==> src/rtl/rgb_pwm_engine.sv <==
// Multi-channel PWM engine: shared prescaled period counter, exact duty compare, double-buffered duties.
// Optional feature macro PWM_PHASE_STAGGER_EN: per-channel phase offsets to spread rising edges.
module rgb_pwm_engine #(
  parameter int unsigned CHANNELS = 3,
  parameter int unsigned WIDTH    = 8,
  parameter int unsigned PRESCALE = 1
) (
  input  logic                        clk,
  input  logic                        rst_n,
  input  logic                        enable,
  input  logic [CHANNELS*WIDTH-1:0]   duty_in,
  input  logic                        duty_load,
  output logic [CHANNELS-1:0]         pwm_out,
  output logic                        period_start,
  output logic                        update_done
);

  localparam int unsigned DW       = CHANNELS * WIDTH;
  localparam int unsigned PRE_W    = (PRESCALE > 1) ? $clog2(PRESCALE) : 1;
  localparam int unsigned FULL     = (1 << WIDTH) - 1;
  localparam logic [WIDTH-1:0] CNT_MAX  = WIDTH'(FULL - 1);
  localparam logic [PRE_W-1:0] PRE_LAST = PRE_W'(PRESCALE - 1);

  logic [PRE_W-1:0]    pre_q, pre_d;
  logic [WIDTH-1:0]    cnt_q, cnt_d;
  logic [DW-1:0]       active_q, active_d;
  logic [DW-1:0]       pending_q, pending_d;
  logic                pending_valid_q, pending_valid_d;
  logic [CHANNELS-1:0] pwm_q, pwm_d;
  logic                period_start_q, period_start_d;
  logic                update_done_q, update_done_d;

  logic                tick_c;
  logic                wrap_c;
  logic [CHANNELS-1:0][WIDTH-1:0] phase_c;

  assign tick_c = enable && (pre_q == PRE_LAST);
  assign wrap_c = tick_c && (cnt_q == CNT_MAX);

  // Prescaler and period counter; both park at zero while disabled.
  always_comb begin
    pre_d          = pre_q;
    cnt_d          = cnt_q;
    period_start_d = 1'b0;
    if (!enable) begin
      pre_d = '0;
      cnt_d = '0;
    end else if (tick_c) begin
      pre_d          = '0;
      cnt_d          = (cnt_q == CNT_MAX) ? '0 : WIDTH'(cnt_q + WIDTH'(1));
      period_start_d = (cnt_q == '0);
    end else begin
      pre_d = PRE_W'(pre_q + PRE_W'(1));
    end
  end

  // Double buffer: a strobe coincident with the wrap bypasses the pending stage.
  always_comb begin
    active_d        = active_q;
    pending_d       = pending_q;
    pending_valid_d = pending_valid_q;
    update_done_d   = 1'b0;
    if (wrap_c && duty_load) begin
      active_d        = duty_in;
      pending_d       = duty_in;
      pending_valid_d = 1'b0;
      update_done_d   = 1'b1;
    end else if (wrap_c && pending_valid_q) begin
      active_d        = pending_q;
      pending_valid_d = 1'b0;
      update_done_d   = 1'b1;
    end else if (duty_load) begin
      pending_d       = duty_in;
      pending_valid_d = 1'b1;
    end
  end

  genvar gi;
  generate
    for (gi = 0; gi < CHANNELS; gi++) begin : g_phase
`ifdef PWM_PHASE_STAGGER_EN
      localparam int unsigned OFF = gi * (FULL / CHANNELS);
      logic [WIDTH:0] sum_c;
      // Sum of two values below FULL never reaches 2*FULL, so one subtraction suffices.
      assign sum_c = {1'b0, cnt_q} + (WIDTH+1)'(OFF);
      assign phase_c[gi] = (sum_c >= (WIDTH+1)'(FULL)) ?
                           WIDTH'(sum_c - (WIDTH+1)'(FULL)) : WIDTH'(sum_c);
`else
      assign phase_c[gi] = cnt_q;
`endif
    end
  endgenerate

  // Duty compare; full-scale duty stays high because phase never exceeds FULL-1.
  always_comb begin
    pwm_d = '0;
    for (int i = 0; i < CHANNELS; i++) begin
      pwm_d[i] = enable && (phase_c[i] < active_q[i*WIDTH +: WIDTH]);
    end
  end

  always_ff @(posedge clk or negedge rst_n) begin
    if (!rst_n) begin
      pre_q           <= '0;
      cnt_q           <= '0;
      active_q        <= '0;
      pending_q       <= '0;
      pending_valid_q <= 1'b0;
      pwm_q           <= '0;
      period_start_q  <= 1'b0;
      update_done_q   <= 1'b0;
    end else begin
      pre_q           <= pre_d;
      cnt_q           <= cnt_d;
      active_q        <= active_d;
      pending_q       <= pending_d;
      pending_valid_q <= pending_valid_d;
      pwm_q           <= pwm_d;
      period_start_q  <= period_start_d;
      update_done_q   <= update_done_d;
    end
  end

  assign pwm_out      = pwm_q;
  assign period_start = period_start_q;
  assign update_done  = update_done_q;

endmodule
==> config.mk <==
export PLATFORM = ihp-sg13g2
export DESIGN_NAME = rgb_pwm_engine
export DESIGN_NICKNAME = d
export VERILOG_FILES = /design/src/rtl/rgb_pwm_engine.sv
export SDC_FILE = /design/constraint.sdc
export NUM_CORES = 1
export LEC_CHECK = 0
export ABC_CLOCK_PERIOD_IN_PS = 1200
export BUFFER_PORTS_ARGS = -buffer_cell sg13g2_buf_4
export CORE_AREA = 20 20 133 136
export DETAILED_ROUTE_END_ITERATION = 16
export DIE_AREA = 0 0 153 156
export PLACE_DENSITY_LB_ADDON = 0.15
export SLEW_MARGIN = 10
export SYNTH_ARGS = -nofsm -noshare
export SYNTH_HDL_FRONTEND = slang
export SYNTH_SLANG_ARGS = --single-unit
==> constraint.sdc <==
create_clock -name clk -period 1.2 [get_ports clk]
set_input_delay 0.18 -clock clk [delete_from_list [all_inputs] [get_ports clk]]
set_output_delay 0.18 -clock clk [all_outputs]
set_load 0.1 [all_outputs]
==> results of run 1 <==
-- area by class of cell --
class | count | area share (%)
clock buffer | 17 | 5.83
clock inverter | 2 | 0.162
inverter | 11 | 0.891
multi-input combinational | 219 | 33.6
sequential | 62 | 45.2
timing repair buffer | 88 | 14.2
-- layout by cell type, fill, tap and decap left out, types with 13 or more instances in the layout --
cell	n
nor2b_1	17
nand2_1	22
a22oi_1	34
buf_8	20
buf_4	34
dfrbpq_1	61
nand3_1	40
inv_1	13
buf_1	44
o21ai_1	19
mux2_1	16
-- power breakdown --
part           internal [mW]  total (mW)  switching, mW
Combinational          0.184       0.391          0.207
Sequential              2.95        3.01         0.0568
Clock                   1.01        1.60          0.593
-- cells by family after synthesis --
family / after synthesis / synth area share, %
AO/OA/AOI/OAI: 73 / 13.7
AND/OR/NAND/NOR: 123 / 19.7
multiplexers: 16 / 5.20
buffers and inverters: 30 / 5.20
XOR/XNOR: 7 / 1.82
flip-flops: 62 / 54.4
-- worst min path at each step --
stage,depth (start not counted),start,to
2_1_floorplan,0,rst_n,active_q[0]
3_3_place_gp,2,pending_q[18],active_q[18]
3_5_place_dp,1,pending_q[18],pending_q[18]
4_1_cts,2,enable,period_start
5_1_grt,2,duty_in[20],pending_q[20]
6_report,2,enable,period_start
-- registers in the layout (all words and copies together), names as in the netlist --
| name | count |
|---|---|
| pwm_out | 3 |
| cnt_q | 8 |
| period_start | 1 |
| pending_q | 24 |
| update_done | 1 |
| pending_valid_q | 1 |
| active_q | 24 |
-- repair_timing --
item	4_1_cts	5_1_grt
resized for setup	0	4
setup buffers	0	5
setup endpoints to repair	0	20
-- metal layers --
layer	vias up	wire length [µm]	global-route usage, %
Metal5	-	0	0
Metal4	0	183	0
Metal3	29	4720	10.2
Metal2	1158	5750	16.1
Metal1	1338	-	-
-- metrics by stage --
step / util, % / instance area (µm²) / setup TNS [ns] / hold WS [ns]
floorplan: - / 5590 / 0 / 0.277
global placement: 50.6 / 6250 / 0 / 0.309
detailed placement: 50.6 / 6250 / 0 / 0.311
CTS: 53.8 / 6650 / 0 / 0.0252
global route: 54.3 / 6720 / -0.00951 / 0.0128
finish: 54.3 / 6720 / 0 / 0.0366
==> impl_metrics.py, run 1 <==
metrics = {
    "clock_network": {
        "clock_latency_ns": 0.33,
        "htreeDepth": 4,
        "cts_tree": "built",
        "cts_buffer_depth": 2,
        "cts_buffers": 17,
        "clock-sinks": 62,
        "cts_root_buffer": "buf_4",
        "hold_buffers": 0,
        "path_clk_slew_ns": 0.03,
    },
    "drt": {
        "drt_iter0_drc": 148,
        "num_vias": 2525,
        "finalWirelength_um": 10700,
        "post_drt_wl_per_cell_um": 26.7,
        "drcViolationCount": 0,
        "firstDrtPassIters": 4,
        "vias_per_cell": 6.33,
        "ant_nets": 0,
    },
    "critical_path": {
        "path_buf_inv": 3,
        "startpoint": "cnt_q[6]",
        "path_depth": 7,
        "crit_fanout": 7,
        "worstSetupEndpointType": "register",
        "worstSetupStartpointType": "register",
        "regToRegSetupSlack_ns": 0.04,
        "timing.rr.start": "cnt_q[6]",
        "crit_chain": "and3_2 > nand4_1 > buf_2 > buf_1 > buf_1 > a22oi_1 > nand3_1",
        "critPathCapture": "active_q[23]",
        "critical-path-max-stage-delay_ns": 0.18,
        "cpLargestDelayFamily": "simple AND/OR/NAND/NOR gates",
        "regToRegEndpoint": "active_q[23]",
        "rr_worst_depth": 7,
        "cp.required_ns": 1.40,
        "slowest_stage": "dfrbpq_1",
        "cpMostUsedCell": "buf_1",
        "cp.arrival_ns": 1.37,
        "worst-setup-path-type": "register to register",
    },
    "yosys": {
        "synth_area_per_cell_um2": 18.0,
        "ys_ff_latch": 62,
        "synth_ff_type": "dfrbpq_1",
        "ys_types": 28,
        "netlist.area_leader.share_pct": 54.4,
        "synth.most_common_cell": "dfrbpq_1",
        "synthTopCellsByCount": "62 x dfrbpq_1, 40 x nand3_1, 34 x a22oi_1",
        "synth_area_mm2": 0.00559,
        "yosys.area.top_type": "dfrbpq_1",
        "syn_nets": 339,
        "yosysSeqAreaShare_pct": 54.4,
        "synth_top_cells_by_area": "dfrbpq_1 54%, a22oi_1 6.6%, nand3_1 6.5%",
        "synthCells": 311,
        "yosys_warnings": 1,
    },
    "power_and_ir_drop": {
        "p_leak_nw": 396,
        "ir_worst_vdd_uv": 11700,
        "finalPower_mw": 5.00,
        "p_per_area_mw_per_mm2": 744,
    },
    "placed_design": {
        "place_ws_ns": 0.0441,
        "dp_hpwl_um": 8030,
        "placedCellCount": 375,
        "port_buffers": 32,
        "place_congestion": 0.474,
    },
    "finish": {
        "drive_gt1_share_pct": 17.0,
        "antenna_cells": 0,
        "stdcell_count": 399,
        "multi_input_comb_area_mm2": 0.00226,
        "regArea_mm2": 0.00304,
        "nets": 427,
        "fillers": 687,
        "syn_to_final_growth_pct": 20.2,
    },
    "run_status": {
        "status": "finished with violations",
        "violations": "fanout limit",
    },
    "sta": {
        "period_share_pct": 97.1,
        "fin_crit_ns": 1.16,
        "fmax_ghz": 0.859,
        "hold_violations": 0,
        "slew-limit-headroom_pct": 90.9,
        "setup_viol": 0,
        "drv_fanout": 1,
        "slew_viol_final": 0,
        "skew_ns": 0.00480,
        "fin_ws_ns": 0.0353,
        "worst_pin_slew_ns": 0.227,
    },
    "die": {
        "rows": 29,
        "start_util_pct": 45.2,
        "core_mm2": 0.0124,
        "die_w_um": 153,
        "die_y_um": 156,
        "die_area_mm2": 0.0239,
        "boundaryPins": 33,
        "n_tap_cell": 0,
    },
    "global_routing": {
        "grtUsageTotal_pct": 6.39,
        "grt_max_degree": 17,
        "grt_antenna_before_repair": 0,
        "grt_pass1_wl_um": 17000,
        "overflow": 0,
        "grt_pass1_vias": 2686,
    },
    "run": {
        "cap_violations": 0,
    },
    "worst_hold_path": {
        "hold_path_class": "primary input to register",
    },
}
No activity file was read; power rests on OpenSTA's default activity.
==> inputs of run 2 (changes only) <==
--- a/config.mk
+++ b/config.mk
@@ -8,8 +8,10 @@
 export ABC_CLOCK_PERIOD_IN_PS = 1200
 export BUFFER_PORTS_ARGS = -buffer_cell sg13g2_buf_4
 export CORE_AREA = 20 20 133 136
+export CTS_CLUSTER_SIZE = 6
 export DETAILED_ROUTE_END_ITERATION = 16
 export DIE_AREA = 0 0 153 156
+export GPL_TIMING_DRIVEN = 0
 export PLACE_DENSITY_LB_ADDON = 0.15
 export SLEW_MARGIN = 10
 export SYNTH_ARGS = -nofsm -noshare
==> run 2 against run 1 <==
Against the previous run: global-route usage grew 0.33 points; the run still ends with fanout limit unresolved; clock skew shrank 0.0019 ns; critical path type unchanged; die area is the same; sequential power is essentially flat; design area grew 3.1%; utilization grew 1.7 points; fmax shrank 1.6%; largest power group unchanged; flip-flop and latch count is the same; largest cell class unchanged.
==> impl_metrics.py, run 2 (same netlist as run 1, synthesis figures left out) <==
metrics = {
    "clock_network": {
        "cts_buffer_depth": 2,
        "cts_buffers": 17,
        "clock-sinks": 62,
        "clock_latency_ns": 0.33,
        "htreeDepth": 4,
        "cts_root_buffer": "buf_4",
        "hold_buffers": 0,
        "path_clk_slew_ns": 0.03,
        "cts_tree": "built",
    },
    "sta": {
        "period_share_pct": 98.6,
        "slew-limit-headroom_pct": 89.5,
        "skew_ns": 0.00288,
        "rsz0062_at_grt": "yes",
        "fmax_ghz": 0.845,
        "slew_viol_final": 0,
        "fin_crit_ns": 1.18,
        "setup_viol": 0,
        "fin_tns_setup_ns": 0,
        "hold_violations": 0,
        "holdWs_ns": 0.0341,
        "worst_pin_slew_ns": 0.263,
        "drv_fanout": 1,
    },
    "critical_path": {
        "worstSetupStartpointType": "register",
        "cp.arrival_ns": 1.39,
        "cp.required_ns": 1.41,
        "timing.rr.start": "cnt_q[6]",
        "worst-setup-path-type": "register to register",
        "crit_fanout": 8,
        "worstSetupEndpointType": "register",
        "startpoint": "cnt_q[6]",
    },
    "die": {
        "die_area_mm2": 0.0239,
        "core_mm2": 0.0124,
        "boundaryPins": 33,
        "start_util_pct": 45.2,
        "die_y_um": 156,
        "rows": 29,
        "die_w_um": 153,
        "n_tap_cell": 0,
    },
    "finish": {
        "fillers": 676,
        "layout_common_cells": "59 x dfrbpq_1, 42 x buf_1, 40 x nand3_1, 37 x buf_4, 34 x a22oi_1",
        "drive_gt1_share_pct": 20.0,
        "syn_to_final_growth_pct": 24.0,
        "largestRegisters": "active_q: 24 flops, pending_q: 24 flops, cnt_q: 8 flops",
        "layout_commonest_cell": "dfrbpq_1",
        "antenna_cells": 0,
        "post-route-cell-area_mm2": 0.00693,
        "nets": 434,
        "multi_input_comb_area_mm2": 0.00227,
        "regArea_mm2": 0.00304,
    },
    "run_status": {
        "status": "finished with violations",
        "violations": "fanout limit",
    },
    "placed_design": {
        "place_area_mm2": 0.00625,
        "place_congestion": 0.474,
        "port_buffers": 31,
        "dp_hpwl_um": 8570,
    },
    "drt": {
        "wl_metal4_um": 294,
        "drcViolationCount": 0,
        "wl_metal3_um": 5250,
        "drt_iter0_drc": 111,
        "finalWirelength_um": 11500,
        "ant_nets": 0,
        "post_drt_wl_per_cell_um": 28.4,
        "drt-metal2-wl_um": 5970,
        "firstDrtPassIters": 4,
        "num_vias": 2609,
        "vias_per_cell": 6.43,
    },
    "global_routing": {
        "grtUsageTotal_pct": 6.71,
        "overflow": 0,
        "grt_pass1_wl_um": 17700,
        "grt_max_degree": 17,
        "grt_antenna_before_repair": 0,
        "grt_pass1_vias": 2752,
    },
    "worst_hold_path": {
        "min_from": "enable",
        "hold_path_class": "primary input to register",
    },
    "power_and_ir_drop": {
        "finalPower_mw": 4.99,
        "ir_worst_vdd_uv": 10600,
        "p_per_area_mw_per_mm2": 720,
        "p_leak_nw": 388,
    },
    "run": {
        "cap_violations": 0,
    },
}
## run 2: per-stage QoR
stage / util, % / setup slack [ns] / std cells
final: 56.0 / 0.0166 / 406
after floorplan: - / 0.162 / 311
after global placement: 48.8 / 0.0410 / 342
after CTS: 54.7 / 0.000775 / 397
after detailed placement: 50.6 / -0.363 / 372
after global routing: 56.0 / -0.0698 / 406
## run 2: report_power, final
part | total [mW] | switching (mW) | internal [mW]
Sequential | 3.01 | 0.0640 | 2.95
Combinational | 0.390 | 0.207 | 0.183
Clock | 1.59 | 0.578 | 1.01
Total | 4.99 | 0.850 | 4.14
## run 2: layout make-up
type                            count  share of cell area [%]
Sequential cell                    62                    43.9
Multi-Input combinational cell    219                    32.7
Timing Repair Buffer               78                    14.0
Clock buffer                       17                    5.66
Buffer                             17                    2.65
Inverter                           11                   0.864
Clock inverter                      2                   0.157
## run 2: path summary, 6_finish.rpt
check | slack, ns | cells after the start | end
min in group asynchronous | 0.20 | 2 | update_done
max in group asynchronous | 0.43 | 4 | active_q[6]
setup / recovery | 0.02 | 9 | active_q[13]
setup reg to reg | 0.02 | 9 | active_q[13]
hold / removal | 0.03 | 2 | period_start
hold reg to reg | 0.31 | 2 | active_q[11]
## run 2: worst max-delay path, cell delays in order (launching register included)
cell	delay (ns)
dfrbpq_2	0.19
buf_8	0.07
and3_2	0.16
nand4_1	0.12
buf_4	0.11
nor2_2	0.09
buf_8	0.10
buf_16	0.07
nand3_1	0.08
nand3_1	0.06
## run 2: per-layer routing
metal | track usage [%] | share of wire [%] | vias up
Metal1 | - | - | 1351
Metal2 | 16.5 | 52 | 1214
Metal3 | 11.0 | 46 | 44
Metal4 | 0 | 2.6 | 0
Metal5 | 0 | 0 | -
## run 2: repair_timing
| item | in CTS | in global routing |
|---|---|---|
| setup buffers | 8 | 9 |
| endpoints found under the setup margin | 24 | 22 |
| pin swaps | 7 | 15 |
| resized for setup | 24 | 10 |
==> inputs of run 3 (changes only) <==
--- a/config.mk
+++ b/config.mk
@@ -12,6 +12,7 @@
 export DETAILED_ROUTE_END_ITERATION = 16
 export DIE_AREA = 0 0 153 156
 export GPL_TIMING_DRIVEN = 0
+export HOLD_SLACK_MARGIN = 0.05
 export PLACE_DENSITY_LB_ADDON = 0.15
 export SLEW_MARGIN = 10
 export SYNTH_ARGS = -nofsm -noshare
==> run 3 against run 2 <==
Against the previous run: the flow still finishes with violations (fanout limit); register-to-register slack is essentially flat; global-route usage up 0.058 points; design area increased by 5.9%; cell count increased by 6.2%; worst hold slack gained 0.059 ns; flip-flop and latch count unchanged; critical path depth unchanged; first-iteration DRC count is 16% higher.
==> impl_metrics.py, run 3 (same netlist as run 1, synthesis figures left out) <==
metrics = {
    "run_status": {
        "status": "finished with violations",
        "violations": "fanout limit",
    },
    "finish": {
        "layout_common_cells": "59 x dfrbpq_1, 42 x buf_1, 40 x nand3_1, 37 x buf_4, 34 x a22oi_1",
        "post-route-cell-area_mm2": 0.00734,
        "regArea_mm2": 0.00304,
        "multi_input_comb_area_mm2": 0.00227,
        "nets": 459,
        "fin_util_pct": 59.3,
        "largestRegisters": "active_q: 24 flops, pending_q: 24 flops, cnt_q: 8 flops",
        "layout_commonest_cell": "dfrbpq_1",
        "syn_to_final_growth_pct": 31.3,
        "fillers": 650,
        "antenna_cells": 0,
        "drive_gt1_share_pct": 18.8,
    },
    "placed_design": {
        "port_buffers": 31,
        "dp_hpwl_um": 8570,
        "place_area_mm2": 0.00625,
        "place_ws_ns": -0.363,
        "place_congestion": 0.474,
    },
    "sta": {
        "fin_ws_ns": 0.0121,
        "fin_crit_ns": 1.19,
        "fmax_ghz": 0.842,
        "slew-limit-headroom_pct": 89.2,
        "rsz0062_at_grt": "yes",
        "hold_violations": 0,
        "period_share_pct": 99.0,
        "slew_viol_final": 0,
        "worst_pin_slew_ns": 0.272,
        "drv_fanout": 1,
        "skew_ns": 0.00346,
        "setup_viol": 0,
    },
    "die": {
        "die_area_mm2": 0.0239,
        "n_tap_cell": 0,
        "die_y_um": 156,
        "boundaryPins": 33,
        "start_util_pct": 45.2,
        "rows": 29,
        "die_w_um": 153,
        "core_mm2": 0.0124,
    },
    "clock_network": {
        "cts_buffer_depth": 2,
        "clock-sinks": 62,
        "cts_root_buffer": "buf_4",
        "cts_buffers": 17,
        "htreeDepth": 4,
        "clock_latency_ns": 0.33,
        "cts_tree": "built",
        "path_clk_slew_ns": 0.03,
    },
    "critical_path": {
        "cpLargestDelayFamily": "simple AND/OR/NAND/NOR gates",
        "slowest_stage": "dfrbpq_2",
        "rr_worst_depth": 9,
        "worstSetupStartpointType": "register",
        "worstSetupEndpointType": "register",
        "regToRegEndpoint": "active_q[8]",
        "regToRegSetupSlack_ns": 0.01,
        "timing.rr.start": "cnt_q[6]",
        "path_depth": 9,
        "cp.arrival_ns": 1.40,
        "cp.required_ns": 1.41,
        "crit_fanout": 5,
        "path_buf_inv": 4,
        "critical-path-max-stage-delay_ns": 0.19,
        "critPathCapture": "active_q[8]",
        "startpoint": "cnt_q[6]",
        "crit_chain": "buf_8 > and3_2 > nand4_1 > buf_4 > nor2_2 > buf_8 > buf_1 > nand3_1 > nand3_1",
        "worst-setup-path-type": "register to register",
    },
    "global_routing": {
        "grt_pass1_wl_um": 17900,
        "use_metal3_pct": 11.0,
        "top_usage_layer": "Metal2",
        "overflow": 0,
        "grtUsageTotal_pct": 6.77,
        "grt_max_degree": 17,
        "grt_util_metal4_pct": 0,
        "grt_pass1_vias": 2828,
        "grt_antenna_before_repair": 0,
        "grt_util_metal2_pct": 16.8,
    },
    "drt": {
        "post_drt_wl_per_cell_um": 27.1,
        "drcViolationCount": 0,
        "finalWirelength_um": 11700,
        "firstDrtPassIters": 4,
        "ant_nets": 0,
        "vias_per_cell": 6.31,
        "drt_iter0_drc": 129,
        "num_vias": 2718,
    },
    "power_and_ir_drop": {
        "p_leak_nw": 371,
        "ir_worst_vdd_uv": 11300,
        "finalPower_mw": 5.04,
        "p_per_area_mw_per_mm2": 687,
    },
    "worst_hold_path": {
        "hold_path_class": "primary input to register",
    },
    "run": {
        "cap_violations": 0,
    },
}
-- run 3: changes by cell type in the layout (fill, tap and decap cells not counted), sizes merged --
cell / delta
dlygate4sd3: +25
-- run 3: how the worst min path moves through the flow --
stage                  startpoint             to  slack (ns)  cells past startpoint
CTS                   duty_in[22]  pending_q[22]        0.05                      2
floorplan                   rst_n    active_q[0]        0.28                      0
global route            duty_load  pending_q[22]        0.08                      2
global placement    pending_q[11]   active_q[11]        0.31                      2
finish                  duty_load  pending_q[21]        0.09                      2
detailed placement  pending_q[10]   active_q[10]        0.31                      2
-- run 3: final cells by class --
class	instances	share of cell area, %
Sequential cell	62	41.5
Clock inverter	2	0.148
Buffer	17	2.50
Timing Repair Buffer	103	18.8
Multi-Input combinational cell	219	30.9
Clock buffer	17	5.34
Inverter	11	0.816
-- run 3: power by group --
group,switching [mW],internal [mW]
clock,0.578,1.01
combinational,0.216,0.226
sequential,0.0641,2.95
total,0.859,4.18
-- run 3: what timing repair did --
item / 4_1_cts / 5_1_grt
hold endpoints to repair: 41 / 1
setup endpoints to repair: 24 / 22
setup buffers: 8 / 9
resized for setup: 24 / 10
pin swaps: 7 / 14
hold buffers: 24 / 1
-- run 3: metrics by stage --
step	setup TNS (ns)	instances	hold slack [ns]
6_report	0	431	0.0930
5_1_grt	-0.407	431	0.0839
4_1_cts	0	421	0.0524
3_5_place_dp	-8.29	372	0.309
3_3_place_gp	0	342	0.306
2_1_floorplan	0	311	0.277
-- run 3: layer usage --
metal	part of all wire [%]	wire [µm]
Metal2	52	6050
Metal3	45	5280
Metal4	3.1	367
Metal5	0	0
